File: src/rtl/fsm_multi_timed.sv
// fsm_multi_timed: N_CH independent three-state a/b control FSMs sharing a
// global enable. Each channel has a dwell counter that forces it back to S0
// (with a one-cycle timeout pulse) after TIMEOUT enabled cycles in S1/S2.
// st, timeout are registered; dout and any_s2 are pure decodes of st.
module fsm_multi_timed #(
    parameter int N_CH    = 2,
    parameter int TIMEOUT = 8
) (
    input  logic                  clk,
    input  logic                  rst_n,
    input  logic                  en,
    input  logic [N_CH-1:0]       a,
    input  logic [N_CH-1:0]       b,
    output logic [2*N_CH-1:0]     st,
    output logic [3*N_CH-1:0]     dout,
    output logic [N_CH-1:0]       timeout,
    output logic                  any_s2
);

    // Counter only needs to reach TIMEOUT-1; keep at least one bit so the
    // TIMEOUT=0 build still elaborates.
    localparam int CNT_W_RAW = $clog2(TIMEOUT + 1);
    localparam int CNT_W     = (CNT_W_RAW < 1) ? 1 : CNT_W_RAW;
    localparam logic [CNT_W-1:0] CNT_LAST = (TIMEOUT > 0) ? CNT_W'(TIMEOUT - 1) : '0;

    typedef enum logic [1:0] {
        S0 = 2'd0,
        S1 = 2'd1,
        S2 = 2'd2,
        S3 = 2'd3   // unreachable; behaves like S2
    } state_t;

    logic [N_CH-1:0] is_s2;

    genvar gi;
    generate
        for (gi = 0; gi < N_CH; gi++) begin : g_ch
            state_t           st_reg, st_next, ab_next;
            logic [CNT_W-1:0] cnt_reg, cnt_next;
            logic             to_reg, to_next;
            logic [2:0]       dec;

            // Input-driven transition table; "stay" is ab_next == st_reg.
            always_comb begin
                ab_next = st_reg;
                case (st_reg)
                    S0: begin
                        if (a[gi] && b[gi])       ab_next = S2;
                        else if (b[gi])           ab_next = S1;
                    end
                    S1: begin
                        if (a[gi] && b[gi])       ab_next = S2;
                        else if (a[gi])           ab_next = S0;
                    end
                    default: begin
                        if (a[gi] && !b[gi])      ab_next = S0;
                        else if (!a[gi] && b[gi]) ab_next = S1;
                    end
                endcase
            end

            // Combine input transitions with dwell counting and timeout;
            // an input transition always beats a pending timeout.
            always_comb begin
                st_next  = st_reg;
                cnt_next = cnt_reg;
                to_next  = 1'b0;
                if (en) begin
                    if (ab_next != st_reg) begin
                        st_next  = ab_next;
                        cnt_next = '0;
                    end else if (st_reg == S0) begin
                        cnt_next = '0;
                    end else if (TIMEOUT > 0 && cnt_reg == CNT_LAST) begin
                        st_next  = S0;
                        cnt_next = '0;
                        to_next  = 1'b1;
                    end else if (TIMEOUT > 0) begin
                        cnt_next = cnt_reg + 1'b1;
                    end
                end
            end

            // State, dwell counter and timeout pulse registers.
            always_ff @(posedge clk) begin
                if (!rst_n) begin
                    st_reg  <= S0;
                    cnt_reg <= '0;
                    to_reg  <= 1'b0;
                end else begin
                    st_reg  <= st_next;
                    cnt_reg <= cnt_next;
                    to_reg  <= to_next;
                end
            end

            // Output decode of the current state.
            always_comb begin
                case (st_reg)
                    S0:      dec = 3'b001;
                    S1:      dec = 3'b010;
                    default: dec = 3'b011;
                endcase
            end

            assign st[2*gi +: 2]   = st_reg;
            assign dout[3*gi +: 3] = dec;
            assign timeout[gi]     = to_reg;
            assign is_s2[gi]       = (st_reg == S2);
        end
    endgenerate

    assign any_s2 = |is_s2;

endmodule

File: config.mk
export PLATFORM = ihp-sg13g2
export DESIGN_NAME = fsm_multi_timed
export DESIGN_NICKNAME = d
export VERILOG_FILES = /design/src/rtl/fsm_multi_timed.sv
export SDC_FILE = /design/constraint.sdc
export NUM_CORES = 1
export LEC_CHECK = 0
export BUFFER_PORTS_ARGS = -buffer_cell sg13g2_buf_4
export CAP_MARGIN = 20
export CORE_ASPECT_RATIO = 0.9
export CORE_UTILIZATION = 30
export DETAILED_ROUTE_END_ITERATION = 16
export SETUP_SLACK_MARGIN = 0.05
export SLEW_MARGIN = 10
export SYNTH_ARGS = -nofsm -noshare
export SYNTH_HDL_FRONTEND = slang
export SYNTH_SLANG_ARGS = --single-unit
File: constraint.sdc
create_clock -name clk -period 0.8 [get_ports clk]
set_input_delay 0.2 -clock clk [delete_from_list [all_inputs] [get_ports clk]]
set_output_delay 0.2 -clock clk [all_outputs]
set_load 0.02 [all_outputs]
==> impl_metrics.env, run 1 <==
export IMPL_status="finished, violations left"
export IMPL_violations="setup timing"
export IMPL_hold_viol_final=0
export IMPL_multi_input_area_sq_um=746
export IMPL_slew_violations=0
export IMPL_core_area_sq_mm=0.00478
export IMPL_startpoint="g_ch[1].st_reg[1]"
export IMPL_path_delay_family="buffers and inverters"
export IMPL_n_fill_cell=282
export IMPL_grt_pass1_vias=858
export IMPL_tns_ns=-0.796
export IMPL_nWellTaps=0
export IMPL_route_metal4_wl_um=108
export IMPL_p_int_mw=1.26
export IMPL_min_period_ns=0.905
export IMPL_final_common_cell="buf_1"
export IMPL_grt_total_usage_pct=4.16
export IMPL_rsz0062_at_grt="yes"
export IMPL_p_clk_share_pct=19.4
export IMPL_gp_congestion=0.459
export IMPL_cts_hold_buf=0
export IMPL_dpl_cell_count=151
export IMPL_worst_path_stages=5
export IMPL_critPathMaxStageDelay_ns=0.21
export IMPL_switching_power_mw=0.276
export IMPL_p_comb_share_pct=16.8
export IMPL_ys_ff_latch=14
export IMPL_ir_drop_uv=4480
export IMPL_critical_path_endpoint="dout[3]"
export IMPL_cts_buffers_inserted=3
export IMPL_pre_cts_slack_ns=-0.115
export IMPL_largest_reg_flops=8
export IMPL_crit_path_max_fanout=4
export IMPL_synth_top_cells_by_area="dfrbpq_1 (46%), o21ai_1 (5.4%), a21oi_1 (4.8%), nand2_1 (4.3%), nor2_1 (3.9%)"
export IMPL_finalWorstSetupSlack_ns=-0.105
export IMPL_drtAntennaViolNets=0
export IMPL_layout_common_cells="buf_1 (32), buf_4 (14), tiehi (14), buf_8 (10)"
export IMPL_rows=17
export IMPL_grt_pass1_wl_um=5210
export IMPL_synth_top_area_share_pct=45.5
export IMPL_max_cap_violations=0
export IMPL_nets=182
export IMPL_antenna_found_initial=0
export IMPL_die_x_um=110
export IMPL_setup_viol=16
export IMPL_tightest_slew_ns=0.162
export IMPL_post_route_period_util_pct=113
export IMPL_path_cells="buf_1 -> nor2b_2 -> buf_2 -> inv_2 -> buf_8"
export IMPL_rr_endpoint="g_ch[0].st_reg[0]"
export IMPL_clockBufferDepth=2
export IMPL_yosysSeqAreaShare_pct=45.5
export IMPL_reg2reg_from="g_ch[0].cnt_reg[2]"
export IMPL_wl_per_cell_um=18.8
export IMPL_register_area_sq_um=695
export IMPL_synth_cells=102
export IMPL_end_kind="output port"
export IMPL_tritoncts="built"
export IMPL_max_freq_ghz=1.10
export IMPL_slew_headroom_pct=93.5
export IMPL_start_kind="flip-flop"
export IMPL_r2r_setup_slack_ns=-0.08
export IMPL_via_per_inst=5.04
export IMPL_vias=877
export IMPL_drt_first_pass_iters=4
export IMPL_drtIter0Drc=30
export IMPL_finClkSkew_ns=0.000177
export IMPL_root_buffer="buf_4"
export IMPL_start_util_pct=31.5
export IMPL_cpMaxStageDelayCell="dfrbpq_2"
export IMPL_drc_errors=0
export IMPL_grt_ovfl_total=0
export IMPL_clk_pin_slew_ns=0.05
export IMPL_drive_gt1_share_pct=30.5
export IMPL_synth_top_area_cell="dfrbpq_1"
export IMPL_leakage_nw=167
export IMPL_worstSetupPathType="reg -> out"
export IMPL_swShare_pct=18.0
export IMPL_yosysWarnings=1
export IMPL_clock_sinks=14
export IMPL_synth_cell_area_sq_mm=0.00151
export IMPL_finalCoreUtilization_pct=50.1
export IMPL_wl_metal2_um=1910
export IMPL_cts_htree_levels=1
export IMPL_antenna_cells=0
export IMPL_port_buffers=17
export IMPL_ys_types=25
export IMPL_worstPathRequired_ns=0.60
export IMPL_drv_fanout=0
export IMPL_reg2reg_depth=5
export IMPL_total_power_mw=1.53
export IMPL_hold_path_class="in -> reg"
export IMPL_powerDensity_mw_per_mm2=640
export IMPL_worst_path_buf_inv=4
export IMPL_die_area_sq_mm=0.0112
export IMPL_syn_area_per_cell_sq_um=14.8
export IMPL_arrival_ns=0.71
export IMPL_fp_dieH_um=102
export IMPL_dp_hpwl_um=2290
export IMPL_seqPwrFrac_pct=63.8
export IMPL_dr_wl_metal3_um=1250
export IMPL_syn2layout_area_growth_pct=59.0
export IMPL_layout_cells_non_filler=174
export IMPL_hold_path_startpoint="rst_n"
export IMPL_io_pins=20
export IMPL_clk_latency_ns=0.17
export IMPL_grt_max_degree=9
export IMPL_routed_wl_um=3280
## worst reg2reg max path, stage delays in order, from the launching register on
cell	delay (ns)
dfrbpq_1	0.19
nand4_1	0.15
nor3_2	0.16
buf_2	0.14
a21oi_2	0.03
o21ai_1	0.08
## stage by stage
| step | hold slack, ns | instance area (sq um) |
|---|---|---|
| after floorplan | 0.250 | 1640 |
| after global placement | 0.279 | 1970 |
| after detailed placement | 0.278 | 1970 |
| after global routing | 0.248 | 2400 |
| after CTS | 0.234 | 2210 |
| final | 0.240 | 2400 |
## cell usage after synthesis
master and instances:
nand2_1 9, a21oi_1 8, and2_1 5, o21ai_1 9, nor4_1 1, nor2b_1 2, nand4_1 4, a22oi_1 2
buf_2 3, buf_8 1, nand3_1 6, or3_1 2, and3_1 1, tiehi 1, tielo 1, nand2b_1 4
buf_1 4, or2_1 1, nor3_2 1, dfrbpq_1 14, nor2_1 8, xnor2_1 4, inv_1 7, a221oi_1 1
xor2_1 3
## layout make-up
type | instances | area share [%]
clock buffer | 4 | 2.12
inverter | 7 | 1.67
multi-input combinational | 71 | 31.1
sequential | 14 | 29.0
tie | 16 | 4.85
timing repair buffer | 62 | 31.2
## worst min path at each step
stage | to | slack (ns) | cells after the start
final | g_ch[0].st_reg[0] | 0.24 | 3
after global routing | g_ch[0].st_reg[0] | 0.25 | 3
after CTS | g_ch[0].st_reg[0] | 0.23 | 3
after detailed placement | g_ch[1].to_reg | 0.28 | 1
after floorplan | g_ch[1].to_reg | 0.25 | 1
after global placement | g_ch[1].to_reg | 0.28 | 1
## power by group through the flow
| stage | Clock, mW | Sequential (mW) | Combinational [mW] |
|---|---|---|---|
| 2_1_floorplan | 0 | 0.997 | 0.103 |
| 3_3_place_gp | 0 | 0.990 | 0.184 |
| 3_5_place_dp | 0 | 0.990 | 0.187 |
| 4_1_cts | 0.307 | 0.977 | 0.221 |
| 5_1_grt | 0.333 | 0.977 | 0.281 |
| 6_report | 0.298 | 0.978 | 0.257 |
## logic make-up (layout without fill, tap and decap cells)
| family | Yosys count | after routing | share of synthesized area, % |
|---|---|---|---|
| compound gates | 20 | 20 | 12.6 |
| flops | 14 | 14 | 45.5 |
| buf+inv | 15 | 73 | 7.83 |
| simple gates | 44 | 44 | 26.3 |
| other cells | 2 | 16 | 0.964 |
| xor+xnor | 7 | 7 | 6.75 |
## layer usage
layer / share of wire [%] / up-vias / GRT usage (%)
Metal1: - / 476 / -
Metal2: 58 / 379 / 11.6
Metal3: 38 / 22 / 5.78
Metal4: 3.3 / 0 / 0
Metal5: 0 / - / 0
## what timing repair did
item,4_1_cts,5_1_grt
setup buffers,10,11
setup endpoints to repair,21,23
pin swaps,8,12
resized for setup,17,20
(Power assumes the default switching activity.)
==> run 2, diff against run 1 <==
Settings changed: CTS_BUF_LIST set to sg13g2_buf_8, MAX_ROUTING_LAYER set to Metal4.
==> run 2 against run 1 <==
Against the previous run: the run still ends with setup timing unresolved; global-route usage up 1.4 points; clock skew barely moved; critical path depth unchanged; combinational power is 5% higher; via count shrank 1.7%; maximum frequency shrank 0.83%; utilization up 1.2 points; critical path type is now reg -> reg; largest cell class unchanged.
==> impl_metrics.env, run 2 (synthesis gave the netlist of run 1 again) <==
export IMPL_grt_max_degree=9
export IMPL_rows=17
export IMPL_grt_ovfl_total=0
export IMPL_leakage_nw=168
export IMPL_p_clk_share_pct=25.9
export IMPL_reg2reg_from="g_ch[0].cnt_reg[1]"
export IMPL_hold_path_startpoint="g_ch[1].cnt_reg[3]"
export IMPL_max_cap_violations=0
export IMPL_drc_errors=0
export IMPL_drtAntennaViolNets=0
export IMPL_grt_total_usage_pct=5.55
export IMPL_worstSetupPathType="reg -> reg"
export IMPL_powerDensity_mw_per_mm2=691
export IMPL_post_route_period_util_pct=114
export IMPL_critPathMaxStageDelay_ns=0.18
export IMPL_placed_cell_area_sq_mm=0.00197
export IMPL_root_buffer="buf_8"
export IMPL_hold_viol_final=0
export IMPL_fp_dieH_um=102
export IMPL_switching_power_mw=0.292
export IMPL_tritoncts="built"
export IMPL_route_metal4_wl_um=136
export IMPL_seqPwrFrac_pct=58.1
export IMPL_worst_path_buf_inv=1
export IMPL_setup_viol=11
export IMPL_grt_pass1_vias=846
export IMPL_port_buffers=17
export IMPL_path_delay_family="simple AND/OR/NAND/NOR gates"
export IMPL_cpMaxStageDelayCell="dfrbpq_1"
export IMPL_layout_cells_non_filler=168
export IMPL_dp_hpwl_um=2290
export IMPL_dr_wl_metal3_um=1290
export IMPL_swShare_pct=17.2
export IMPL_worst_path_stages=5
export IMPL_layout_common_cells="buf_1 (28), tiehi (14), buf_8 (11), buf_4 (11), dfrbpq_1 (10)"
export IMPL_drtIter0Drc=47
export IMPL_finalWorstSetupSlack_ns=-0.113
export IMPL_drive_gt1_share_pct=29.8
export IMPL_nets=176
export IMPL_cts_htree_levels=1
export IMPL_start_util_pct=31.5
export IMPL_nWellTaps=0
export IMPL_path_cells="nand4_1 -> nor3_2 -> buf_1 -> a21oi_2 -> o21ai_1"
export IMPL_vias=862
export IMPL_max_freq_ghz=1.10
export IMPL_n_fill_cell=266
export IMPL_finClkSkew_ns=0.000304
export IMPL_register_area_sq_um=693
export IMPL_cts_buffers_inserted=3
export IMPL_clockBufferDepth=2
export IMPL_drv_fanout=0
export IMPL_wl_per_cell_um=19.2
export IMPL_grt_pass1_wl_um=4990
export IMPL_r2r_setup_slack_ns=-0.11
export IMPL_hold_depth=1
export IMPL_violations="setup timing"
export IMPL_via_per_inst=5.13
export IMPL_p_comb_share_pct=16.0
export IMPL_rr_endpoint="g_ch[0].st_reg[0]"
export IMPL_crit_path_max_fanout=5
export IMPL_slew_headroom_pct=93.6
export IMPL_die_area_sq_mm=0.0112
export IMPL_antenna_cells=0
export IMPL_cts_hold_buf=0
export IMPL_die_x_um=110
export IMPL_tightest_slew_ns=0.161
export IMPL_worstPathRequired_ns=0.79
export IMPL_rsz0062_at_grt="yes"
export IMPL_tns_ns=-0.319
export IMPL_pre_cts_slack_ns=-0.115
export IMPL_hold_end="g_ch[1].to_reg"
export IMPL_clk_pin_slew_ns=0.03
export IMPL_clock_sinks=14
export IMPL_reg2reg_depth=5
export IMPL_dpl_cell_count=151
export IMPL_drt_first_pass_iters=4
export IMPL_hold_path_class="reg -> reg"
export IMPL_final_common_cell="buf_1"
export IMPL_start_kind="flip-flop"
export IMPL_antenna_found_initial=0
export IMPL_whs_ns=0.285
export IMPL_min_period_ns=0.913
export IMPL_wl_metal2_um=1810
export IMPL_gp_congestion=0.565
export IMPL_syn2layout_area_growth_pct=62.8
export IMPL_end_kind="flip-flop"
export IMPL_routed_wl_um=3230
export IMPL_arrival_ns=0.91
export IMPL_multi_input_area_sq_um=746
export IMPL_slew_violations=0
export IMPL_clk_latency_ns=0.13
export IMPL_stdcell_area_sq_mm=0.00245
export IMPL_status="finished, violations left"
export IMPL_largest_reg_flops=8
export IMPL_io_pins=20
export IMPL_ir_drop_uv=3920
export IMPL_core_area_sq_mm=0.00478
export IMPL_p_int_mw=1.40
## run 2: cell types whose count changed in the layout (fill, tap and decap cells not counted), moves of 3 or more
cell / before / now
buf_4: 14 / 11
buf_2: 9 / 5
buf_1: 32 / 28
buf_16: 1 / 4
## run 2: worst max path at each step
stage                    endpoint          startpoint
2_1_floorplan  g_ch[1].cnt_reg[3]   g_ch[1].st_reg[0]
5_1_grt         g_ch[0].st_reg[0]  g_ch[0].cnt_reg[1]
3_5_place_dp    g_ch[0].st_reg[1]                  en
6_report        g_ch[0].st_reg[0]  g_ch[0].cnt_reg[1]
3_3_place_gp    g_ch[0].st_reg[1]                  en
4_1_cts                    any_s2   g_ch[1].st_reg[1]
## run 2: metal layers
metal / global-route usage, % / vias up / share of wire (%)
Metal1: - / 467 / -
Metal2: 11.0 / 371 / 56
Metal3: 5.62 / 24 / 40
Metal4: 0 / 0 / 4.2
Metal5: - / - / 0
## run 2: final cells by class
cell class	instances	area share (%)
clock buffer	3	2.89
clock inverter	1	0.222
inverter	7	1.70
multi-input combinational	71	30.4
sequential	14	28.3
tie	16	4.74
timing repair buffer	56	31.8
## run 2: per-stage QoR
step	utilization, %	total power [mW]
after floorplan	-	1.10
after global placement	41.3	1.17
after detailed placement	41.3	1.18
after CTS	46.6	1.66
after global routing	51.3	1.76
final	51.3	1.69
## run 2: power by group through the flow
stage	sequential [mW]	combinational, mW	clock (mW)
5_1_grt	0.983	0.293	0.482
2_1_floorplan	0.997	0.103	0
3_5_place_dp	0.990	0.187	0
4_1_cts	0.982	0.222	0.455
3_3_place_gp	0.990	0.184	0
6_report	0.983	0.271	0.439
## run 2: what timing repair did
item	in CTS	in global routing
pin swaps	11	10
resized for setup	20	19
endpoints found under the setup margin	21	21
setup buffers	7	6
==> run 3, diff against run 2 <==
Settings changed: ABC_AREA set to 1.
==> run 3 against run 2 <==
Against the previous run: the run still ends with setup timing unresolved; total power increased by 11%; wire length decreased by 14%; sequential share of layout area up 1.4 points; global-route usage decreased by 0.50 points; first-iteration DRC count fell by 45%; non-clock buffer count down 4; clock skew is 0.0015 ns higher; maximum frequency up 4.2%; cell count is 5.4% higher; critical endpoint unchanged; largest power group unchanged; highest routed layer unchanged.
==> impl_metrics.env, run 3 <==
export IMPL_synth_top_cells_by_area="dfrbpq_1 (44%), nand2_1 (9.7%), nand2_2 (8.3%), nand3_1 (6.9%), nor2b_1 (6.3%)"
export IMPL_rows=17
export IMPL_synthFlopType="dfrbpq_1"
export IMPL_port_buffers=17
export IMPL_grt_ovfl_total=0
export IMPL_die_area_sq_mm=0.0115
export IMPL_io_pins=20
export IMPL_ys_types=24
export IMPL_worstSetupPathType="reg -> reg"
export IMPL_clk_latency_ns=0.13
export IMPL_root_buffer="buf_8"
export IMPL_nets=185
export IMPL_p_clk_share_pct=23.8
export IMPL_post_route_period_util_pct=110
export IMPL_layout_cells_non_filler=177
export IMPL_synth_cell_area_sq_mm=0.00157
export IMPL_finalCoreUtilization_pct=48.0
export IMPL_p_int_mw=1.49
export IMPL_p_comb_share_pct=22.3
export IMPL_seqPwrFrac_pct=53.9
export IMPL_grt_use_metal2_pct=8.71
export IMPL_ir_drop_uv=7400
export IMPL_start_util_pct=32.3
export IMPL_yosysWarnings=1
export IMPL_yosys_area_share_simple_pct=39.9
export IMPL_grt_max_degree=9
export IMPL_drt_first_pass_iters=4
export IMPL_finClkSkew_ns=0.00177
export IMPL_placed_cell_area_sq_mm=0.00216
export IMPL_syn2layout_area_growth_pct=48.6
export IMPL_swShare_pct=20.8
export IMPL_tightest_slew_ns=0.137
export IMPL_synth_most_common_cell="nand2_1"
export IMPL_drtIter0Drc=26
export IMPL_rsz0062_at_grt="yes"
export IMPL_final_common_cell="buf_1"
export IMPL_grt_pass1_vias=879
export IMPL_layout_common_cells="buf_1 (28), nand2_1 (17), nand2_2 (16), tiehi (14), buf_4 (14)"
export IMPL_synth_comb_area_leader="simple AND/OR/NAND/NOR gates"
export IMPL_ys_ff_latch=14
export IMPL_fp_dieH_um=104
export IMPL_grt_total_usage_pct=5.04
export IMPL_slew_violations=0
export IMPL_drv_fanout=0
export IMPL_clock_sinks=14
export IMPL_nWellTaps=0
export IMPL_finalWorstSetupSlack_ns=-0.0763
export IMPL_slew_headroom_pct=94.5
export IMPL_crit_path_max_fanout=3
export IMPL_worstPathRequired_ns=0.81
export IMPL_hold_viol_final=0
export IMPL_whs_ns=0.264
export IMPL_hold_path_class="in -> reg"
export IMPL_antenna_found_initial=0
export IMPL_dpl_cell_count=170
export IMPL_stdcell_area_sq_mm=0.00234
export IMPL_cts_buffers_inserted=3
export IMPL_synth_area_mux_share_pct=0
export IMPL_clockBufferDepth=2
export IMPL_dp_hpwl_um=2280
export IMPL_max_cap_violations=0
export IMPL_antenna_cells=0
export IMPL_die_x_um=111
export IMPL_powerDensity_mw_per_mm2=803
export IMPL_end_kind="flip-flop"
export IMPL_drive_gt1_share_pct=33.3
export IMPL_busiest_layer="Metal2"
export IMPL_synth_cells=113
export IMPL_synth_xor_area_share_pct=3.69
export IMPL_status="finished, violations left"
export IMPL_max_freq_ghz=1.14
export IMPL_cts_hold_buf=0
export IMPL_syn_area_per_cell_sq_um=13.9
export IMPL_arrival_ns=0.88
export IMPL_synth_top_area_cell="dfrbpq_1"
export IMPL_core_area_sq_mm=0.00487
export IMPL_drtAntennaViolNets=0
export IMPL_min_period_ns=0.876
export IMPL_setup_viol=15
export IMPL_drc_errors=0
export IMPL_clk_pin_slew_ns=0.03
export IMPL_cts_htree_levels=1
export IMPL_synth_compound_area_share_pct=4.50
export IMPL_grtUsagemetal3_pct=6.08
export IMPL_start_kind="flip-flop"
export IMPL_largest_reg_flops=8
export IMPL_yosysSeqAreaShare_pct=43.6
export IMPL_vias=783
export IMPL_tritoncts="built"
export IMPL_wl_per_cell_um=15.7
export IMPL_leakage_nw=174
export IMPL_routed_wl_um=2790
export IMPL_via_per_inst=4.42
export IMPL_grt_pass1_wl_um=4750
export IMPL_gp_congestion=0.558
export IMPL_ys_top_cells_by_count="nand2_1 (21), dfrbpq_1 (14), nand2_2 (12), nand3_1 (12), nor2b_1 (11)"
export IMPL_switching_power_mw=0.390
export IMPL_violations="setup timing"
export IMPL_synth_top_area_share_pct=43.6
export IMPL_use_metal4_pct=0
## run 3: cell types whose count changed after synthesis, moves of 4 or more
cell,delta
nand2_2,+12
nand3_1,+6
o21ai_1,-8
nand2_1,+12
nand4_1,-4
nor2b_1,+9
nor2_1,-6
a21oi_1,-4
## run 3: cells by family (layout without fill, tap and decap cells)
| group | Yosys count | after routing |
|---|---|---|
| and+or+nand+nor | 70 | 70 |
| buffers and inverters | 16 | 66 |
| xor gates and xnor gates | 4 | 4 |
| DFF | 14 | 14 |
| AOI/OAI and AO/OA | 7 | 7 |
| other | 2 | 16 |
## run 3: final timing paths
path,from,end,slack (ns),cells after the start
max,g_ch[0].st_reg[1],g_ch[0].st_reg[0],-0.08,7
min,rst_n,g_ch[1].st_reg[1],0.26,3
max reg2reg,g_ch[0].st_reg[1],g_ch[0].st_reg[0],-0.08,7
min reg2reg,g_ch[0].cnt_reg[3],g_ch[0].cnt_reg[3],0.28,1
## run 3: routing by layer
metal	wire, um	vias up
Metal1	-	473
Metal2	1560	308
Metal3	1220	2
Metal4	6	0
Metal5	0	-
## run 3: through the flow
step	power [mW]	TNS, ns	setup WS [ns]
2_1_floorplan	1.23	-0.167	-0.0304
3_3_place_gp	1.39	-0.618	-0.0991
6_report	1.88	-0.885	-0.0763
3_5_place_dp	1.40	-0.772	-0.0988
5_1_grt	1.97	-1.98	-0.166
4_1_cts	1.87	-0.925	-0.0749
## run 3: timing repair
item,in CTS,in global routing
endpoints found under the setup margin,19,22
pin swaps,6,4
setup buffers,2,5
resized for setup,8,9
hold endpoints to repair,0,0
## run 3: cell type report
type | instances | area [sq um]
clock buffer | 3 | 70.8
sequential | 14 | 693
fill | 293 | 2540
clock inverter | 1 | 5.44
tie | 16 | 116
multi-input combinational | 81 | 789
inverter | 10 | 78.0
timing repair buffer | 52 | 584
## run 3: worst max-delay path: stages, from the launching register on
cell and delay, ns:
dfrbpq_2 0.21, nor2_2 0.11, nor2b_1 0.06, nand2_2 0.05, nand3_1 0.14, nand3_1 0.07, nand2_1 0.05, nor2b_1 0.06
## run 3: power groups by stage
stage | Clock (mW) | Combinational, mW | Sequential (mW)
2_1_floorplan | 0 | 0.199 | 1.03
3_3_place_gp | 0 | 0.376 | 1.02
3_5_place_dp | 0 | 0.378 | 1.02
4_1_cts | 0.464 | 0.399 | 1.01
5_1_grt | 0.500 | 0.462 | 1.01
6_report | 0.447 | 0.419 | 1.01
